The PDK used here is ASAP7 with modified .lib files: the timing, capacitance and power values were changed, while the .lef, .gds and wire RC files are unchanged. All results below are for the modified .lib, and differ from what the original PDK gives.

[src/rtl/lcd_init_seq.sv]
// lcd_init_seq: power-up sequencer for the ST7735R SPI panel.
// Pulses the panel hardware reset, then streams the init command table to
// lcd_write as 9-bit {dc,byte} words, one en_write/wr_done handshake per word.
// It inserts ms delays after SWRESET and SLPOUT, then holds init_done high.
// Optional feature: define LCD_INIT_CLEAR_EN to append a full-screen clear
// (window setup, RAMWR, LCD_W*LCD_H pixels of CLEAR_COLOR) after DISPON.
module lcd_init_seq #(
  parameter int unsigned CNT_1MS     = 50_000,
  parameter int unsigned RST_LOW_MS  = 10,
  parameter int unsigned RST_WAIT_MS = 120,
  parameter int unsigned CMD_WAIT_MS = 120,
  parameter int unsigned LCD_W       = 128,
  parameter int unsigned LCD_H       = 160,
  parameter logic [15:0] CLEAR_COLOR = 16'h0000
) (
  input  logic       sys_clk,
  input  logic       sys_rst_n,
  input  logic       wr_done,
  output logic       en_write,
  output logic [8:0] data,
  output logic       lcd_rst,
  output logic       init_done
);

  localparam int unsigned CLK_W  = (CNT_1MS > 1) ? $clog2(CNT_1MS) : 1;
  localparam int unsigned MS_MAX = (RST_LOW_MS > RST_WAIT_MS)
                                   ? ((RST_LOW_MS > CMD_WAIT_MS) ? RST_LOW_MS : CMD_WAIT_MS)
                                   : ((RST_WAIT_MS > CMD_WAIT_MS) ? RST_WAIT_MS : CMD_WAIT_MS);
  localparam int unsigned MS_W   = (MS_MAX > 1) ? $clog2(MS_MAX) : 1;

  localparam logic [4:0] IDX_DISPON = 5'd6;
`ifdef LCD_INIT_CLEAR_EN
  localparam logic [4:0]  IDX_PIX_HI = 5'd18;
  localparam logic [4:0]  IDX_PIX_LO = 5'd19;
  localparam logic [14:0] PIX_LAST   = 15'(LCD_W * LCD_H - 1);
`endif

  typedef enum logic [2:0] {
    S_RST_LOW,
    S_RST_WAIT,
    S_SEND,
    S_WAIT_DONE,
    S_DELAY,
    S_NEXT,
    S_DONE
  } state_t;

  state_t           state_q, state_d;
  logic [CLK_W-1:0] cnt_clk_q, cnt_clk_d;
  logic [MS_W-1:0]  cnt_ms_q, cnt_ms_d;
  logic [MS_W-1:0]  ms_target;
  logic             timed, tick, ms_done;
  logic [4:0]       idx_q, idx_d;
  logic [8:0]       data_q, data_d;
`ifdef LCD_INIT_CLEAR_EN
  logic [14:0]      pix_cnt_q, pix_cnt_d;
`endif

  // Word table. Entries 7..17 are the clear window setup; 18/19 are the
  // two bytes of one pixel, replayed by toggling idx between them.
  function automatic logic [8:0] tbl_word(input logic [4:0] i);
    case (i)
      5'd0:    tbl_word = 9'h001;                       // SWRESET
      5'd1:    tbl_word = 9'h011;                       // SLPOUT
      5'd2:    tbl_word = 9'h03A;                       // COLMOD
      5'd3:    tbl_word = 9'h105;                       // 16 bpp
      5'd4:    tbl_word = 9'h036;                       // MADCTL
      5'd5:    tbl_word = 9'h1C8;
      5'd6:    tbl_word = 9'h029;                       // DISPON
      5'd7:    tbl_word = 9'h02A;                       // CASET
      5'd8:    tbl_word = 9'h100;
      5'd9:    tbl_word = 9'h100;
      5'd10:   tbl_word = 9'h100;
      5'd11:   tbl_word = {1'b1, 8'(LCD_W - 1)};
      5'd12:   tbl_word = 9'h02B;                       // RASET
      5'd13:   tbl_word = 9'h100;
      5'd14:   tbl_word = 9'h100;
      5'd15:   tbl_word = 9'h100;
      5'd16:   tbl_word = {1'b1, 8'(LCD_H - 1)};
      5'd17:   tbl_word = 9'h02C;                       // RAMWR
      5'd18:   tbl_word = {1'b1, CLEAR_COLOR[15:8]};
      5'd19:   tbl_word = {1'b1, CLEAR_COLOR[7:0]};
      default: tbl_word = 9'h000;
    endcase
  endfunction

  // Only SWRESET and SLPOUT need the settle delay afterwards.
  function automatic logic tbl_delay(input logic [4:0] i);
    tbl_delay = (i == 5'd0) || (i == 5'd1);
  endfunction

  // ms timer decode: counters run only in the three timed states.
  always_comb begin
    timed     = (state_q == S_RST_LOW) || (state_q == S_RST_WAIT) || (state_q == S_DELAY);
    ms_target = MS_W'(CMD_WAIT_MS - 1);
    if (state_q == S_RST_LOW)  ms_target = MS_W'(RST_LOW_MS - 1);
    if (state_q == S_RST_WAIT) ms_target = MS_W'(RST_WAIT_MS - 1);
    tick    = timed && (cnt_clk_q == CLK_W'(CNT_1MS - 1));
    ms_done = tick && (cnt_ms_q == ms_target);
  end

  // Next-state, table index, pixel counter, counters and data word.
  always_comb begin
    state_d   = state_q;
    idx_d     = idx_q;
    cnt_clk_d = cnt_clk_q;
    cnt_ms_d  = cnt_ms_q;
    data_d    = data_q;
`ifdef LCD_INIT_CLEAR_EN
    pix_cnt_d = pix_cnt_q;
`endif

    case (state_q)
      S_RST_LOW:   if (ms_done) state_d = S_RST_WAIT;
      S_RST_WAIT:  if (ms_done) state_d = S_SEND;
      S_SEND:      state_d = S_WAIT_DONE;
      S_WAIT_DONE: if (wr_done) state_d = tbl_delay(idx_q) ? S_DELAY : S_NEXT;
      S_DELAY:     if (ms_done) state_d = S_NEXT;
      S_NEXT: begin
        state_d = S_SEND;
        idx_d   = idx_q + 5'd1;
`ifdef LCD_INIT_CLEAR_EN
        // After the low byte, go back to the high byte or finish the frame.
        if (idx_q == IDX_PIX_LO) begin
          idx_d = IDX_PIX_HI;
          if (pix_cnt_q == PIX_LAST) begin
            pix_cnt_d = '0;
            state_d   = S_DONE;
          end else begin
            pix_cnt_d = pix_cnt_q + 15'd1;
          end
        end
`else
        if (idx_q == IDX_DISPON) state_d = S_DONE;
`endif
      end
      S_DONE:      state_d = S_DONE;
      default:     state_d = S_RST_LOW;
    endcase

    if (state_d != state_q) begin
      cnt_clk_d = '0;
      cnt_ms_d  = '0;
    end else if (timed) begin
      if (tick) begin
        cnt_clk_d = '0;
        cnt_ms_d  = cnt_ms_q + 1'b1;
      end else begin
        cnt_clk_d = cnt_clk_q + 1'b1;
      end
    end

    if (state_d == S_SEND) data_d = tbl_word(idx_d);
  end

  // State and datapath registers; reset aborts any sequence in progress.
  always_ff @(posedge sys_clk or negedge sys_rst_n) begin
    if (!sys_rst_n) begin
      state_q   <= S_RST_LOW;
      idx_q     <= '0;
      cnt_clk_q <= '0;
      cnt_ms_q  <= '0;
      data_q    <= '0;
`ifdef LCD_INIT_CLEAR_EN
      pix_cnt_q <= '0;
`endif
    end else begin
      state_q   <= state_d;
      idx_q     <= idx_d;
      cnt_clk_q <= cnt_clk_d;
      cnt_ms_q  <= cnt_ms_d;
      data_q    <= data_d;
`ifdef LCD_INIT_CLEAR_EN
      pix_cnt_q <= pix_cnt_d;
`endif
    end
  end

  assign en_write  = (state_q == S_SEND);
  assign lcd_rst   = (state_q != S_RST_LOW);
  assign init_done = (state_q == S_DONE);
  assign data      = data_q;

endmodule
[config.mk]
export PLATFORM = asap7
export DESIGN_NAME = lcd_init_seq
export DESIGN_NICKNAME = d
export VERILOG_FILES = /design/src/rtl/lcd_init_seq.sv
export SDC_FILE = /design/constraint.sdc
export NUM_CORES = 1
export LEC_CHECK = 0
export BC_NLDM_LIB_FILES = /design/modified/asap7sc7p5t_AO_RVT_FF_nldm_211120.lib /design/modified/asap7sc7p5t_INVBUF_RVT_FF_nldm_220122.lib /design/modified/asap7sc7p5t_OA_RVT_FF_nldm_211120.lib /design/modified/asap7sc7p5t_SIMPLE_RVT_FF_nldm_211120.lib /design/modified/asap7sc7p5t_SEQ_RVT_FF_nldm_220123.lib
export CAP_MARGIN = 10
export CORE_MARGIN = 1
export CORE_UTILIZATION = 55
export CORNER = BC
export DETAILED_ROUTE_END_ITERATION = 10
export DONT_BUFFER_PORTS = 1
export PLACE_DENSITY = 0.81
export SYNTH_ARGS = -nofsm -noshare
export SYNTH_HDL_FRONTEND = slang
export SYNTH_SLANG_ARGS = --single-unit
[constraint.sdc]
# times in ps, capacitances in fF
create_clock -name sys_clk -period 220 [get_ports sys_clk]
set_input_delay 22 -clock sys_clk [delete_from_list [all_inputs] [get_ports sys_clk]]
set_output_delay 22 -clock sys_clk [all_outputs]
set_load 0.5 [all_outputs]
[asap7_excerpts/config.mk]
# Excerpt of asap7/config.mk
# A value set with ?= is a default, which the design's own settings replace.
export DONT_USE_CELLS          = *x1p*_ASAP7* *xp*_ASAP7*
export DONT_USE_CELLS          += SDF* ICG*
export IO_PLACER_H             ?= M4
export IO_PLACER_V             ?= M5
export MIN_ROUTING_LAYER       ?= M2
export MIN_CLK_ROUTING_LAYER   ?= M4
export MAX_ROUTING_LAYER       ?= M7
[asap7_excerpts/tech.lef]
# Excerpt of asap7/lef/asap7_tech_1x_201209.lef
LAYER M2
  TYPE ROUTING ;
  DIRECTION HORIZONTAL ;
  WIDTH 0.018 ;
  PITCH 0.045 0.036 ;
END M2
LAYER M3
  TYPE ROUTING ;
  DIRECTION VERTICAL ;
  PITCH 0.036 ;
  WIDTH 0.018 ;
END M3
LAYER M4
  TYPE ROUTING ;
  DIRECTION HORIZONTAL ;
  PITCH 0.048 ;
  WIDTH 0.024 ;
END M4
LAYER M5
  TYPE ROUTING ;
  DIRECTION VERTICAL ;
  PITCH 0.048 ;
  WIDTH 0.024 ;
END M5
LAYER M6
  TYPE ROUTING ;
  DIRECTION HORIZONTAL ;
  PITCH 0.064 ;
  WIDTH 0.032 ;
END M6
LAYER M7
  TYPE ROUTING ;
  DIRECTION VERTICAL ;
  PITCH 0.064 ;
  WIDTH 0.032 ;
  TYPE ROUTING ;
  DIRECTION VERTICAL ;
END M7
# Excerpt of asap7/lef/asap7sc7p5t_28_R_1x_220121a.lef
SITE asap7sc7p5t
  CLASS CORE ;
  SIZE 0.054 BY 0.270 ;
END asap7sc7p5t
[asap7_excerpts/setRC.tcl]
# Excerpt of asap7/setRC.tcl
# Resistance in kohm and capacitance in fF, per um of wire. Final timing uses extracted values instead.
set_layer_rc -layer M2 -resistance 4.62311E-02 -capacitance 1.84542E-01
set_layer_rc -layer M3 -resistance 3.63251E-02 -capacitance 1.53955E-01
set_layer_rc -layer M4 -resistance 2.03083E-02 -capacitance 1.89434E-01
set_layer_rc -layer M5 -resistance 1.93005E-02 -capacitance 1.71593E-01
set_layer_rc -layer M6 -resistance 1.18619E-02 -capacitance 1.76146E-01
set_layer_rc -layer M7 -resistance 1.25311E-02 -capacitance 1.47030E-01
set_wire_rc -signal -resistance 3.23151E-02 -capacitance 1.73323E-01
set_wire_rc -clock -resistance 5.13971E-02 -capacitance 1.44549E-01
[asap7_excerpts/modified/cells.lib]
/* modified .lib (not the original values) */
/* An excerpt, not the whole library; the values are the modified ones that the flow read. Cells:
   for some kinds of gate, the type with the most instances after synthesis (run 1). Some cells of
   the worst setup path after synthesis (run 1) are included. Some of that path's arcs have their
   delay table, with only the index points near the path's slews and loads. Of an arc's conditions,
   only those that set its delay on the path are kept. The other tables are samples, cut to their
   first index points. Units and nominal conditions, the same in each file, are given once.
   Everything else is left out. */
/* /design/modified/asap7sc7p5t_AO_RVT_FF_nldm_211120.lib (modified) */
library (asap7sc7p5t_AO_RVT_FF_nldm_211120) {
  delay_model : table_lookup;
  capacitive_load_unit (1,ff);
  leakage_power_unit : "1pW";
  time_unit : "1ps";
  voltage_unit : "1V";
  input_threshold_pct_fall : 50;
  input_threshold_pct_rise : 50;
  nom_voltage : 0.77;
  output_threshold_pct_fall : 50;
  output_threshold_pct_rise : 50;
  slew_lower_threshold_pct_fall : 10;
  slew_lower_threshold_pct_rise : 10;
  slew_upper_threshold_pct_fall : 90;
  slew_upper_threshold_pct_rise : 90;
  lu_table_template (delay_template_7x7_x1) {
    variable_1 : input_net_transition;
    variable_2 : total_output_net_capacitance;
  }
  cell (AO21x1_ASAP7_75t_R) {
    area : 0.08748;
    leakage_power () {
      value : 60.6912;
    }
    pin (Y) {
      direction : output;
      function : "(A1 * A2) + (B)";
    }
    pin (A1) {
      direction : input;
      capacitance : 0.607608;
      rise_capacitance : 0.607608;
      fall_capacitance : 0.599365;
    }
    pin (A2) {
      direction : input;
      capacitance : 0.62149;
      rise_capacitance : 0.62149;
      fall_capacitance : 0.621321;
    }
    pin (B) {
      direction : input;
      capacitance : 0.621774;
      rise_capacitance : 0.614282;
      fall_capacitance : 0.621774;
    }
  }
  cell (AO21x2_ASAP7_75t_R) {
    area : 0.10206;
    pin (Y) {
      direction : output;
      function : "(A1 * A2) + (B)";
      timing () {
        related_pin : "B";
        timing_sense : positive_unate;
        timing_type : combinational;
        when : "(!A1 * !A2)";
        cell_rise (delay_template_7x7_x1) {
          index_1 ("5, 10");
          index_2 ("1.44, 2.88, 5.76");
          values ( \
            "12.7409, 15.1187, 19.4622", \
            "14.3906, 16.7571, 21.1221" \
          );
        }
      }
    }
    pin (A1) {
      direction : input;
      capacitance : 0.607242;
      rise_capacitance : 0.607242;
      fall_capacitance : 0.600649;
    }
    pin (A2) {
      direction : input;
      capacitance : 0.622847;
      rise_capacitance : 0.622772;
      fall_capacitance : 0.622847;
    }
    pin (B) {
      direction : input;
      capacitance : 0.623095;
      rise_capacitance : 0.616044;
      fall_capacitance : 0.623095;
    }
  }
}
/* /design/modified/asap7sc7p5t_INVBUF_RVT_FF_nldm_220122.lib (modified) */
library (asap7sc7p5t_INVBUF_RVT_FF_nldm_211120) {
  lu_table_template (delay_template_7x7_x1) {
    variable_1 : input_net_transition;
    variable_2 : total_output_net_capacitance;
  }
  cell (BUFx2_ASAP7_75t_R) {
    area : 0.0729;
    leakage_power () {
      value : 79.1505;
    }
    pin (Y) {
      direction : output;
      function : "A";
    }
    pin (A) {
      direction : input;
      capacitance : 0.577042;
      rise_capacitance : 0.577042;
      fall_capacitance : 0.576706;
    }
  }
  cell (BUFx6f_ASAP7_75t_R) {
    area : 0.1458;
    pin (Y) {
      direction : output;
      function : "A";
      timing () {
        related_pin : "A";
        timing_sense : positive_unate;
        timing_type : combinational;
        cell_rise (delay_template_7x7_x1) {
          index_1 ("10, 20, 40, 80");
          index_2 ("5.76, 11.52");
          values ( \
            "15.6009, 18.7459", \
            "18.3601, 21.5187", \
            "22.1629, 25.4006", \
            "27.1402, 30.486" \
          );
        }
      }
    }
    pin (A) {
      direction : input;
      capacitance : 1.33316;
      rise_capacitance : 1.33316;
      fall_capacitance : 1.32962;
    }
  }
  cell (INVx1_ASAP7_75t_R) {
    area : 0.04374;
    leakage_power () {
      value : 26.4191;
    }
    pin (Y) {
      direction : output;
      function : "!A";
      timing () {
        related_pin : "A";
        timing_sense : negative_unate;
        timing_type : combinational;
        cell_rise (delay_template_7x7_x1) {
          index_1 ("5, 10, 20");
          index_2 ("0.72, 1.44, 2.88");
          values ( \
            "4.53029, 6.25288, 9.62597", \
            "5.8195, 7.71972, 11.0776", \
            "7.64398, 10.168, 14.1454" \
          );
        }
      }
    }
    pin (A) {
      direction : input;
      capacitance : 0.875156;
      rise_capacitance : 0.875108;
      fall_capacitance : 0.875156;
    }
  }
}
/* /design/modified/asap7sc7p5t_OA_RVT_FF_nldm_211120.lib (modified) */
library (asap7sc7p5t_OA_RVT_FF_nldm_211120) {
  lu_table_template (delay_template_7x7_x1) {
    variable_1 : input_net_transition;
    variable_2 : total_output_net_capacitance;
  }
  power_lut_template (power_template_7x7_x1) {
    variable_1 : input_transition_time;
    variable_2 : total_output_net_capacitance;
  }
  cell (OA21x2_ASAP7_75t_R) {
    area : 0.10206;
    leakage_power () {
      value : 85.243;
    }
    pin (Y) {
      direction : output;
      function : "(A1 * B) + (A2 * B)";
      internal_power () {
        related_pin : "B";
        when : "(!A1 * A2)";
        rise_power (power_template_7x7_x1) {
          index_1 ("5, 10");
          index_2 ("1.44, 2.88, 5.76");
          values ( \
            "0.252054, 0.263718, 0.276717", \
            "0.245205, 0.256095, 0.269784" \
          );
        }
      }
    }
    pin (A1) {
      direction : input;
      capacitance : 0.667826;
      rise_capacitance : 0.65893;
      fall_capacitance : 0.667826;
    }
    pin (A2) {
      direction : input;
      capacitance : 0.700369;
      rise_capacitance : 0.700369;
      fall_capacitance : 0.700295;
    }
    pin (B) {
      direction : input;
      capacitance : 0.687227;
      rise_capacitance : 0.687227;
      fall_capacitance : 0.679592;
    }
  }
  cell (OAI21x1_ASAP7_75t_R) {
    area : 0.11664;
    pin (Y) {
      direction : output;
      function : "(!A1 * !A2) + (!B)";
      timing () {
        related_pin : "A2";
        timing_sense : negative_unate;
        timing_type : combinational;
        cell_rise (delay_template_7x7_x1) {
          index_1 ("10, 20");
          index_2 ("5.76, 11.52, 23.04");
          values ( \
            "14.1401, 23.6449, 42.6223", \
            "15.7217, 25.2267, 44.2211" \
          );
        }
      }
    }
    pin (A1) {
      direction : input;
      capacitance : 1.33835;
      rise_capacitance : 1.33835;
      fall_capacitance : 1.32291;
    }
    pin (A2) {
      direction : input;
      capacitance : 1.16523;
      rise_capacitance : 1.16382;
      fall_capacitance : 1.16523;
    }
    pin (B) {
      direction : input;
      capacitance : 1.4892;
      rise_capacitance : 1.48853;
      fall_capacitance : 1.4892;
    }
  }
}
/* /design/modified/asap7sc7p5t_SIMPLE_RVT_FF_nldm_211120.lib (modified) */
library (asap7sc7p5t_SIMPLE_RVT_FF_nldm_250407) {
  lu_table_template (delay_template_7x7) {
    variable_1 : input_net_transition;
    variable_2 : total_output_net_capacitance;
  }
  power_lut_template (power_template_7x7) {
    variable_1 : input_transition_time;
    variable_2 : total_output_net_capacitance;
  }
  cell (AND3x1_ASAP7_75t_R) {
    area : 0.08748;
    cell_leakage_power : 70.2857;
    leakage_power () {
      value : 70.2857;
    }
    pin (Y) {
      direction : output;
      function : "(A * B * C)";
      internal_power () {
        related_pin : "C";
        rise_power (power_template_7x7) {
          index_1 ("5, 10");
          index_2 ("0.72, 1.44");
          values ( \
            "0.372989, 0.383118", \
            "0.36199, 0.37201" \
          );
        }
      }
    }
    pin (A) {
      direction : input;
      capacitance : 0.607589;
      rise_capacitance : 0.606752;
      fall_capacitance : 0.607589;
    }
    pin (B) {
      direction : input;
      capacitance : 0.569576;
      rise_capacitance : 0.569576;
      fall_capacitance : 0.559187;
    }
    pin (C) {
      direction : input;
      capacitance : 0.600238;
      rise_capacitance : 0.600238;
      fall_capacitance : 0.589135;
    }
  }
  cell (AND5x2_ASAP7_75t_R) {
    area : 0.2916;
    pin (Y) {
      direction : output;
      function : "(A * B * C * D * E)";
      timing () {
        related_pin : "C";
        timing_sense : positive_unate;
        timing_type : combinational;
        cell_fall (delay_template_7x7) {
          index_1 ("10, 20, 40, 80");
          index_2 ("5.76, 11.52");
          values ( \
            "17.272, 22.0009", \
            "19.529, 24.2668", \
            "23.5533, 28.3009", \
            "29.3771, 34.2248" \
          );
        }
      }
    }
    pin (A) {
      direction : input;
      capacitance : 1.01057;
      rise_capacitance : 1.00745;
      fall_capacitance : 1.01057;
    }
    pin (B) {
      direction : input;
      capacitance : 0.965898;
      rise_capacitance : 0.965898;
      fall_capacitance : 0.937059;
    }
    pin (C) {
      direction : input;
      capacitance : 0.995463;
      rise_capacitance : 0.995463;
      fall_capacitance : 0.966372;
    }
    pin (D) {
      direction : input;
      capacitance : 0.964494;
      rise_capacitance : 0.964494;
      fall_capacitance : 0.932093;
    }
    pin (E) {
      direction : input;
      capacitance : 0.953594;
      rise_capacitance : 0.953594;
      fall_capacitance : 0.921158;
    }
  }
  cell (MAJx2_ASAP7_75t_R) {
    area : 0.13122;
    cell_leakage_power : 149.593;
    leakage_power () {
      value : 149.593;
    }
    pin (Y) {
      direction : output;
      function : "(A * B) + (A * C) + (B * C)";
      timing () {
        related_pin : "A";
        timing_sense : positive_unate;
        timing_type : combinational;
        cell_rise (delay_template_7x7) {
          index_1 ("5, 10");
          index_2 ("1.44, 2.88");
          values ( \
            "17.0807, 19.7233", \
            "18.5652, 21.2038" \
          );
        }
      }
    }
    pin (A) {
      direction : input;
      capacitance : 0.877918;
      rise_capacitance : 0.877918;
      fall_capacitance : 0.877511;
    }
    pin (B) {
      direction : input;
      capacitance : 1.66343;
      rise_capacitance : 1.64873;
      fall_capacitance : 1.66343;
    }
    pin (C) {
      direction : input;
      capacitance : 1.43249;
      rise_capacitance : 1.4291;
      fall_capacitance : 1.43249;
    }
  }
  cell (NAND2x1_ASAP7_75t_R) {
    area : 0.08748;
    cell_leakage_power : 100.771;
    leakage_power () {
      value : 100.771;
    }
    pin (Y) {
      direction : output;
      function : "(!A) + (!B)";
    }
    pin (A) {
      direction : input;
      capacitance : 1.43504;
      rise_capacitance : 1.43504;
      fall_capacitance : 1.39026;
    }
    pin (B) {
      direction : input;
      capacitance : 1.43713;
      rise_capacitance : 1.43499;
      fall_capacitance : 1.43713;
    }
  }
  cell (NAND3x2_ASAP7_75t_R) {
    area : 0.2916;
    pin (Y) {
      direction : output;
      function : "(!A) + (!B) + (!C)";
      timing () {
        related_pin : "B";
        timing_sense : negative_unate;
        timing_type : combinational;
        cell_rise (delay_template_7x7) {
          index_1 ("20, 40");
          index_2 ("2.88, 5.76, 11.52");
          values ( \
            "16.61, 20.7482, 28.7314", \
            "21.9354, 27.0969, 35.7207" \
          );
        }
      }
    }
    pin (A) {
      direction : input;
      capacitance : 3.84516;
      rise_capacitance : 3.83168;
      fall_capacitance : 3.84516;
    }
    pin (B) {
      direction : input;
      capacitance : 3.75185;
      rise_capacitance : 3.75185;
      fall_capacitance : 3.63246;
    }
    pin (C) {
      direction : input;
      capacitance : 3.48101;
      rise_capacitance : 3.48101;
      fall_capacitance : 3.35164;
    }
  }
  cell (NOR2x1_ASAP7_75t_R) {
    area : 0.08748;
    cell_leakage_power : 65.5982;
    leakage_power () {
      value : 65.5982;
    }
    pin (Y) {
      direction : output;
      function : "(!A * !B)";
    }
    pin (A) {
      direction : input;
      capacitance : 1.40538;
      rise_capacitance : 1.35805;
      fall_capacitance : 1.40538;
    }
    pin (B) {
      direction : input;
      capacitance : 1.42441;
      rise_capacitance : 1.42441;
      fall_capacitance : 1.42188;
    }
  }
  cell (NOR2x2_ASAP7_75t_R) {
    area : 0.1458;
    pin (Y) {
      direction : output;
      function : "(!A * !B)";
      timing () {
        related_pin : "A";
        timing_sense : negative_unate;
        timing_type : combinational;
        cell_fall (delay_template_7x7) {
          index_1 ("10, 20, 40, 80");
          index_2 ("2.88, 5.76, 11.52");
          values ( \
            "10.1619, 13.6096, 20.3486", \
            "12.8898, 16.719, 23.508", \
            "16.6404, 21.6089, 29.6907", \
            "21.6332, 28.1711, 38.7695" \
          );
        }
      }
    }
    pin (A) {
      direction : input;
      capacitance : 2.71972;
      rise_capacitance : 2.63003;
      fall_capacitance : 2.71972;
    }
    pin (B) {
      direction : input;
      capacitance : 2.87229;
      rise_capacitance : 2.87229;
      fall_capacitance : 2.86684;
    }
  }
  cell (OR3x1_ASAP7_75t_R) {
    area : 0.08748;
    cell_leakage_power : 90.2803;
    leakage_power () {
      value : 90.2803;
    }
    pin (Y) {
      direction : output;
      function : "(A) + (B) + (C)";
      timing () {
        related_pin : "A";
        timing_sense : positive_unate;
        timing_type : combinational;
        cell_rise (delay_template_7x7) {
          index_1 ("5, 10");
          index_2 ("0.72, 1.44");
          values ( \
            "5.79161, 6.99834", \
            "6.60748, 7.81573" \
          );
        }
      }
    }
    pin (A) {
      direction : input;
      capacitance : 0.790971;
      rise_capacitance : 0.790971;
      fall_capacitance : 0.789485;
    }
    pin (B) {
      direction : input;
      capacitance : 0.741956;
      rise_capacitance : 0.727767;
      fall_capacitance : 0.741956;
    }
    pin (C) {
      direction : input;
      capacitance : 0.781984;
      rise_capacitance : 0.766127;
      fall_capacitance : 0.781984;
    }
  }
  cell (TIEHIx1_ASAP7_75t_R) {
    area : 0.04374;
    cell_leakage_power : 1.08971;
    leakage_power () {
      value : 1.08971;
    }
    pin (H) {
      direction : output;
      function : "1";
    }
  }
  cell (XNOR2x2_ASAP7_75t_R) {
    area : 0.16038;
    cell_leakage_power : 111.143;
    leakage_power () {
      value : 111.143;
    }
    pin (Y) {
      direction : output;
      function : "(A * B) + (!A * !B)";
      timing () {
        related_pin : "A";
        timing_sense : non_unate;
        timing_type : combinational;
        cell_rise (delay_template_7x7) {
          index_1 ("5, 10");
          index_2 ("1.44, 2.88, 5.76");
          values ( \
            "22.6015, 25.0729, 29.5101", \
            "23.8609, 26.3382, 30.7709" \
          );
        }
      }
    }
    pin (A) {
      direction : input;
      capacitance : 1.40691;
      rise_capacitance : 1.39858;
      fall_capacitance : 1.40691;
    }
    pin (B) {
      direction : input;
      capacitance : 1.31864;
      rise_capacitance : 1.31864;
      fall_capacitance : 1.19368;
    }
  }
}
/* /design/modified/asap7sc7p5t_SEQ_RVT_FF_nldm_220123.lib (modified) */
library (asap7sc7p5t_SEQ_RVT_FF_nldm_220123) {
  lu_table_template (delay_template_7x7) {
    variable_1 : input_net_transition;
    variable_2 : total_output_net_capacitance;
  }
  power_lut_template (passive_power_template_7x1) {
    variable_1 : input_transition_time;
  }
  cell (DFFASRHQNx1_ASAP7_75t_R) {
    area : 0.37908;
    leakage_power () {
      value : 291.727;
    }
    pin (QN) {
      direction : output;
      function : "IQN";
      timing () {
        related_pin : "CLK";
        timing_sense : non_unate;
        timing_type : rising_edge;
        cell_fall (delay_template_7x7) {
          index_1 ("5, 10, 20");
          index_2 ("2.88, 5.76, 11.52");
          values ( \
            "28.9891, 34.9617, 44.5939", \
            "29.9426, 35.9134, 45.5453", \
            "31.6814, 37.6526, 47.2828" \
          );
        }
      }
    }
    pin (CLK) {
      direction : input;
      capacitance : 0.573593;
      rise_capacitance : 0.573593;
      fall_capacitance : 0.573372;
      internal_power () {
        when : "(!D * !RESETN * !SETN * !QN)";
        rise_power (passive_power_template_7x1) {
          index_1 ("5, 10");
          values ( \
            "0.55527, 0.547236" \
          );
        }
      }
    }
    pin (D) {
      direction : input;
      capacitance : 0.710709;
      rise_capacitance : 0.710709;
      fall_capacitance : 0.707383;
    }
    pin (RESETN) {
      direction : input;
      capacitance : 0.915316;
      rise_capacitance : 0.915316;
      fall_capacitance : 0.912345;
    }
    pin (SETN) {
      direction : input;
      capacitance : 1.32748;
      rise_capacitance : 1.32481;
      fall_capacitance : 1.32748;
    }
    ff (IQN,IQNN) {
      clear : "!SETN";
      clocked_on : "CLK";
      next_state : "!D";
      preset : "!RESETN";
    }
  }
}
# results with the modified .lib
# Cells and area after synthesis (run 1), for the excerpt's cell types
# synth_cell_usage
cell	n	area_um2
DFFASRHQNx1	40	15.163
AND3x1	29	2.537
INVx1	29	1.268
OA21x2	21	2.143
AO21x1	20	1.750
OR3x1	19	1.662
BUFx2	15	1.094
NAND2x1	14	1.225
OAI21x1	11	1.283
XNOR2x2	10	1.604
NOR2x1	10	0.875
BUFx6f	4	0.583
AO21x2	3	0.306
NOR2x2	2	0.292
MAJx2	2	0.262
AND5x2	1	0.292
NAND3x2	1	0.292
TIEHIx1	1	0.044
other types (21)	91	10.031
all cells	323	42.705

# Cell delays on the worst setup path before layout (run 1)
# No wires, ideal clock.
# synth_launch
path_type	reg-to-reg
launch_clock_arrival_ps	0.0
# synth_path_arcs
cell	arc	edges	input_transition_ps	fanout	output_load_fF	cell_delay_ps	out_arrival_ps
DFFASRHQNx1	CLK -> QN	rise -> fall	0.0	2	3.11	28.5	28.5
BUFx6f	A -> Y	fall -> fall	17.3	10	8.49	20.0	48.5
OAI21x1	A2 -> Y	fall -> rise	11.7	10	9.58	20.7	69.2
NOR2x2	A -> Y	rise -> fall	39.2	5	4.92	20.0	89.2
AND5x2	C -> Y	fall -> fall	23.1	6	6.52	20.8	110.0
AO21x1	A2 -> Y	fall -> fall	13.7	1	3.63	25.5	135.5
NAND3x2	B -> Y	fall -> rise	22.5	2	3.96	18.9	154.4
BUFx6f	A -> Y	rise -> rise	24.4	10	7.31	20.1	174.5
OA21x2	A1 -> Y	rise -> rise	12.0	1	0.62	10.6	185.1
AO21x2	B -> Y	rise -> rise	4.5	1	0.71	11.4	196.5
# synth_capture
arrival_time_ps	196.5
required_time_ps	210.9
setup_slack_ps	14.4

# results with the modified .lib
==> impl_metrics.csv, run 1 <==
group,metric,value,unit
cells_and_area,fin_cells,426,
cells_and_area,syn_to_final_growth,8.23,%
clocking,clock_latency,46,ps
detailed_routing,via_count,3169,
min_path,hp-class,"in -> reg",
detailed_routing,drtPass1Iterations,2,
setup_path,critPathKind,"reg -> reg",
placed_design,dp_hpwl,568,um
power,power,1480,uW
global_route,grt_pass1_wl,1.30,mm
synth,synth_area,42.7,sq um
job,maxCapViolCount,0,
global_route,grt_overflow,0,
setup_path,startpoint,"state_q[2]$_DFF_PN0_",
die,initial_core_util,56.5,%
timing,fmax,4740,MHz
min_path,holdPathEnd,"state_q[0]$_DFF_PN0_",
detailed_routing,wl,787,um
synth,synthArstFlopShare,100,%
min_path,min_from,"wr_done",
setup_path,cp-start-kind,"register",
cells_and_area,drive_gt1_share,28.7,%
cells_and_area,nets,364,
clocking,clk_path_buf_depth,2,
placed_design,port_buffers,0,
detailed_routing,drc,0,
synth,synth_area_leader_cell,"DFFASRHQNx1",
timing,maxSlewViolCount,0,
clocking,cts_hold_buf,3,
clocking,htreeDepth,2,
detailed_routing,postRouteAntennaNets,0,
detailed_routing,dr_wl_m4,97,um
die,core_area,75.6,sq um
clocking,root_buffer,"BUFx2",
timing,slew_headroom,48.9,%
timing,tns,0,ps
timing,timing.final.crit_period,211,ps
detailed_routing,viasPerCell,7.44,
placed_design,placedCellCount,415,
cells_and_area,num_antenna_cells,0,
clocking,cts_tree,"built",
synth,ys.flop_type,"DFFASRHQNx1",
clocking,cts_buffers,5,
clocking,clock-sinks,40,
die,num_rows,32,
global_route,grt_usage,8.68,%
synth,ys_types,39,
setup_path,crit_path_end_kind,"register",
detailed_routing,first_iter_violations,110,
placed_design,gp_congestion,0.546,
setup_path,worstPathArrival,247,ps
setup_path,r2r_slack,9,ps
setup_path,crit_fanout,10,
global_route,grt_start_max_net_pins,41,
detailed_routing,routed-wl-m3,398,um
detailed_routing,avgRoutedWirePerCell,1.85,um
power,ir_worst_vdd,0.00739,V
setup_path,rr_endpoint,"data[0]$_DFFE_PN0P_",
die,die_x,10.8,um
timing,hold_viol,0,
power,p_per_area,32100,mW/mm^2
timing,rsz0062_at_grt,"no",
clocking,cts_resized,0,
timing,tightest_slew,164,ps
timing,skew,5.00,ps
synth,syn_avg_cell_area,0.132,sq um
die,pin_count,15,
timing,finalSetupViolCount,0,
synth,synthCells,323,
synth,yosysSeqAreaShare,35.5,%
setup_path,r2r_cells,8,
synth,yosys_warnings,1,
setup_path,timing.rr.start,"state_q[2]$_DFF_PN0_",
timing,fin_hold_ws,3.90,ps
die,die_y,10.8,um
setup_path,required,256,ps
global_route,grt_pass1_vias,2764,
cells_and_area,final_util,61.1,%
synth,synth_area_leaders,"DFFASRHQNx1, AND3x1, AND2x2, OA21x2, AO21x1",
power,leakagePower,0.0267,uW
timing,timing.final.crit_share,95.9,%
die,dieArea,117,sq um
clocking,path_clk_slew,36,ps
min_path,hold_depth,3,
clocking,cts_setup_buffers,0,
status,status,"complete, no violations",
detailed_routing,m2_length,274,um
synth,ys_ff_latch,40,
synth,synth_top_area_share,35.5,%
-- per-stage QoR --
stage	cell area (sq um)	setup slack [ps]
finish	46.2	8.97
global route	46.2	4.14
CTS	46.2	11.7
detailed placement	45.4	14.6
global placement	45.4	16.7
floorplan	44.4	14.4
-- flip-flops by register name (all words and copies together) (netlist names) --
name       count
cnt_clk_q     16
cnt_ms_q       7
data           9
idx_q          5
state_q        3
-- worst max-delay path by stage --
stage	endpoint	slack (ps)	cells past startpoint
4_1_cts	data[0]$_DFFE_PN0P_	12	8
2_1_floorplan	data[0]$_DFFE_PN0P_	14	9
6_report	data[0]$_DFFE_PN0P_	9	8
3_5_place_dp	data[0]$_DFFE_PN0P_	15	8
3_3_place_gp	data[0]$_DFFE_PN0P_	17	8
5_1_grt	data[0]$_DFFE_PN0P_	4	8
-- cell type report --
class                   count  area (sq um)
clock buffers               6         0.481
fillers                   390          29.4
tie cells                  40          1.75
well taps                  64          1.87
repair buffers             12          1.06
flip-flops and latches     40          15.2
multi-input cells         233          24.5
clock inverters             2         0.160
inverters                  29          1.27
-- worst max-delay path, cell delays in order (launching register included) --
cell and delay [ps]:
DFFASRHQNx1 48, OAI21x1 17, NOR2x2 16, AND5x2 20, AO21x1 26, NAND3x2 20, BUFx3 24, OA21x2 12
AO21x2 12
-- logic make-up after synthesis --
| family | Yosys count | synth area share, % |
|---|---|---|
| other cells | 1 | 0.102 |
| fa+ha+maj | 2 | 0.615 |
| xor+xnor | 14 | 5.26 |
| buf+inv | 49 | 7.10 |
| simple gates | 135 | 30.6 |
| compound gates | 82 | 20.8 |
| flops | 40 | 35.5 |
-- placed cells by master (no fill, tap or decap), types with 2 or more instances in the layout --
cell type,instances
AND2x2,27
AND3x1,29
AND4x1,9
AND5x1,3
AO21x1,20
AO21x2,3
AO22x1,4
AO32x1,7
AOI21x1,7
BUFx2,8
BUFx3,8
DFFASRHQNx1,40
INVx1,29
MAJx2,2
NAND2x1,14
NAND3x1,2
NOR2x1,10
NOR2x2,2
OA211x2,5
OA21x2,21
OAI21x1,11
OR2x2,5
OR3x1,19
OR4x1,7
OR5x1,2
TIEHIx1,40
XNOR2x2,10
XOR2x2,4
-- synth_stat cells (2+ instances only) --
cell and instances:
AND2x2 27, AND3x1 29, AND4x1 9, AND5x1 3, AO21x1 20, AO21x2 3
AO22x1 4, AO32x1 7, AOI21x1 7, BUFx2 15, BUFx6f 4, DFFASRHQNx1 40
INVx1 29, MAJx2 2, NAND2x1 14, NAND3x1 2, NOR2x1 10, NOR2x2 2
OA211x2 5, OA21x2 21, OAI21x1 11, OR2x2 5, OR3x1 19, OR4x1 7
OR5x1 2, XNOR2x2 10, XOR2x2 4
-- metal layers --
layer  track usage [%]  up-vias  part of all wire [%]
M1                   -     1169                     -
M2                20.7     1717                    35
M3                17.4      265                    51
M4                1.89       18                    12
M5                2.37        0                   2.0
M6                   0        0                     0
M7                   0        -                     0
-- power by group --
| part | internal [uW] | total, uW | switching (uW) |
|---|---|---|---|
| Combinational | 395 | 695 | 300 |
| Clock | 72.6 | 183 | 110 |
| Sequential | 516 | 604 | 87.7 |
| Total | 984 | 1480 | 498 |
(Power assumes the default switching activity.)
==> run 2, diff against run 1 <==
Clock period 220 ps to 245 ps, I/O delays scaled along.
# results with the modified .lib
==> impl_metrics.csv, run 2 (synthesis results as in run 1) <==
group,metric,value,unit
clocking,cts_hold_buf,2,
timing,finalSetupViolCount,0,
clocking,cts_resized,0,
detailed_routing,drtPass1Iterations,4,
setup_path,r2r_cells,7,
setup_path,crit_path_end_kind,"register",
power,pwr-share-comb,42.9,%
detailed_routing,m2_length,269,um
power,switching_share,32.1,%
clocking,clock_latency,45,ps
power,ir_worst_vdd,0.00583,V
cells_and_area,regMostFlops,"cnt_clk_q",
timing,rsz0062_at_grt,"no",
setup_path,critPathKind,"reg -> reg",
detailed_routing,routed-wl-m3,395,um
timing,timing.final.crit_share,89.8,%
setup_path,timing.rr.start,"state_q[0]$_DFF_PN0_",
status,status,"complete, no violations",
die,pin_count,15,
detailed_routing,wl,765,um
global_route,grt_pass1_vias,2737,
detailed_routing,first_iter_violations,125,
power,seqPwrFrac,40.9,%
clocking,clk_path_buf_depth,2,
detailed_routing,via_count,3167,
die,dieArea,117,sq um
clocking,path_clk_slew,33,ps
job,maxCapViolCount,0,
setup_path,rr_endpoint,"data[0]$_DFFE_PN0P_",
clocking,cts_setup_buffers,0,
min_path,hp-class,"in -> reg",
setup_path,r2r_slack,25,ps
power,p_sw,439,uW
cells_and_area,nets,360,
placed_design,dp_hpwl,541,um
min_path,min_from,"wr_done",
clocking,clock-sinks,40,
power,intPower,928,uW
cells_and_area,syn_to_final_growth,7.82,%
setup_path,slowest_delay,48,ps
timing,skew,4.94,ps
timing,tightest_slew,160,ps
setup_path,cp_common_cell,"AO21x2",
power,leakagePower,0.0266,uW
die,initial_core_util,56.5,%
die,core_area,75.6,sq um
cells_and_area,drive_gt1_share,27.7,%
power,power_frac_clock,16.3,%
timing,slew_headroom,49.9,%
setup_path,startpoint,"state_q[0]$_DFF_PN0_",
timing,maxSlewViolCount,0,
power,power,1370,uW
clocking,cts_tree,"built",
setup_path,crit_fanout,11,
timing,fmax,4540,MHz
cells_and_area,largest_reg_flops,16,
detailed_routing,drc,0,
placed_design,gp_congestion,0.566,
power,p_per_area,29700,mW/mm^2
clocking,htreeDepth,2,
global_route,grt_pass1_wl,1.27,mm
die,num_rows,32,
setup_path,required,287,ps
cells_and_area,layout_common_cells,"DFFASRHQNx1, TIEHIx1, INVx1, AND3x1, AND2x2",
setup_path,slowest_stage,"DFFASRHQNx1",
cells_and_area,num_antenna_cells,0,
timing,hold_viol,0,
setup_path,cp-start-kind,"register",
detailed_routing,viasPerCell,7.52,
detailed_routing,avgRoutedWirePerCell,1.82,um
timing,tns,0,ps
clocking,root_buffer,"BUFx2",
setup_path,worstPathArrival,262,ps
clocking,cts_buffers,5,
global_route,grt_overflow,0,
placed_design,port_buffers,0,
cells_and_area,num-fill-cells,375,
global_route,grt_usage,8.39,%
timing,timing.final.crit_period,220,ps
global_route,grt_start_max_net_pins,41,
die,die_y,10.8,um
min_path,holdPathEnd,"state_q[2]$_DFF_PN0_",
setup_path,crit_path_cell_trace,"AND2x2 > AND5x1 > AO21x2 > AO21x1 > NAND3x2 > NOR2x2 > AO21x2",
detailed_routing,postRouteAntennaNets,0,
min_path,hold_depth,4,
detailed_routing,dr_wl_m4,86,um
die,die_x,10.8,um
run 2: cell count changes in the layout (fill, tap and decap cells not counted), sizes merged:
cell,change
BUF,-4
INV,-1
run 2: worst max-delay path, delay by kind of cell, from the launching register on:
kind,cells,cell delay (ps)
compound gates,3,79
simple gates,4,89
flops,1,48
run 2: metal layers:
layer,share of wire [%],track usage [%]
M4,11,2.10
M2,35,19.3
M3,52,17.8
M6,0,0
M7,0,0
M5,1.7,1.44
run 2: area by class of cell:
type | instances | area, sq um | share of cell area [%]
well taps | 64 | 1.87 | 4.05
flip-flops and latches | 40 | 15.2 | 32.9
tie cells | 40 | 1.75 | 3.80
repair buffers | 8 | 0.671 | 1.46
clock buffers | 6 | 0.802 | 1.74
inverters | 29 | 1.27 | 2.75
clock inverters | 1 | 0.0583 | 0.127
multi-input cells | 233 | 24.5 | 53.1
run 2: worst max path at each step:
stage	endpoint
after global routing	data[0]$_DFFE_PN0P_
after floorplan	data[0]$_DFFE_PN0P_
final	data[0]$_DFFE_PN0P_
after CTS	data[0]$_DFFE_PN0P_
after detailed placement	data[0]$_DFFE_PN0P_
after global placement	data[0]$_DFFE_PN0P_
run 2: power by group through the flow:
stage | Combinational (uW) | Sequential, uW | Clock [uW]
3_5_place_dp | 574 | 567 | 0
3_3_place_gp | 570 | 566 | 0
2_1_floorplan | 609 | 521 | 0
4_1_cts | 583 | 557 | 224
5_1_grt | 606 | 563 | 231
6_report | 586 | 559 | 222
run 2: per-stage QoR:
stage | instances | cell area [sq um] | util [%] | hold slack, ps | setup slack (ps)
5_1_grt | 421 | 46.0 | 60.9 | 1.19 | 18.2
4_1_cts | 421 | 46.0 | 60.9 | 1.52 | 25.8
3_3_place_gp | 412 | 45.0 | 59.6 | 15.9 | 32.1
6_report | 421 | 46.0 | 60.9 | 3.69 | 24.9
3_5_place_dp | 412 | 45.0 | 59.6 | 15.6 | 29.4
2_1_floorplan | 362 | 44.4 | - | 14.0 | 39.4
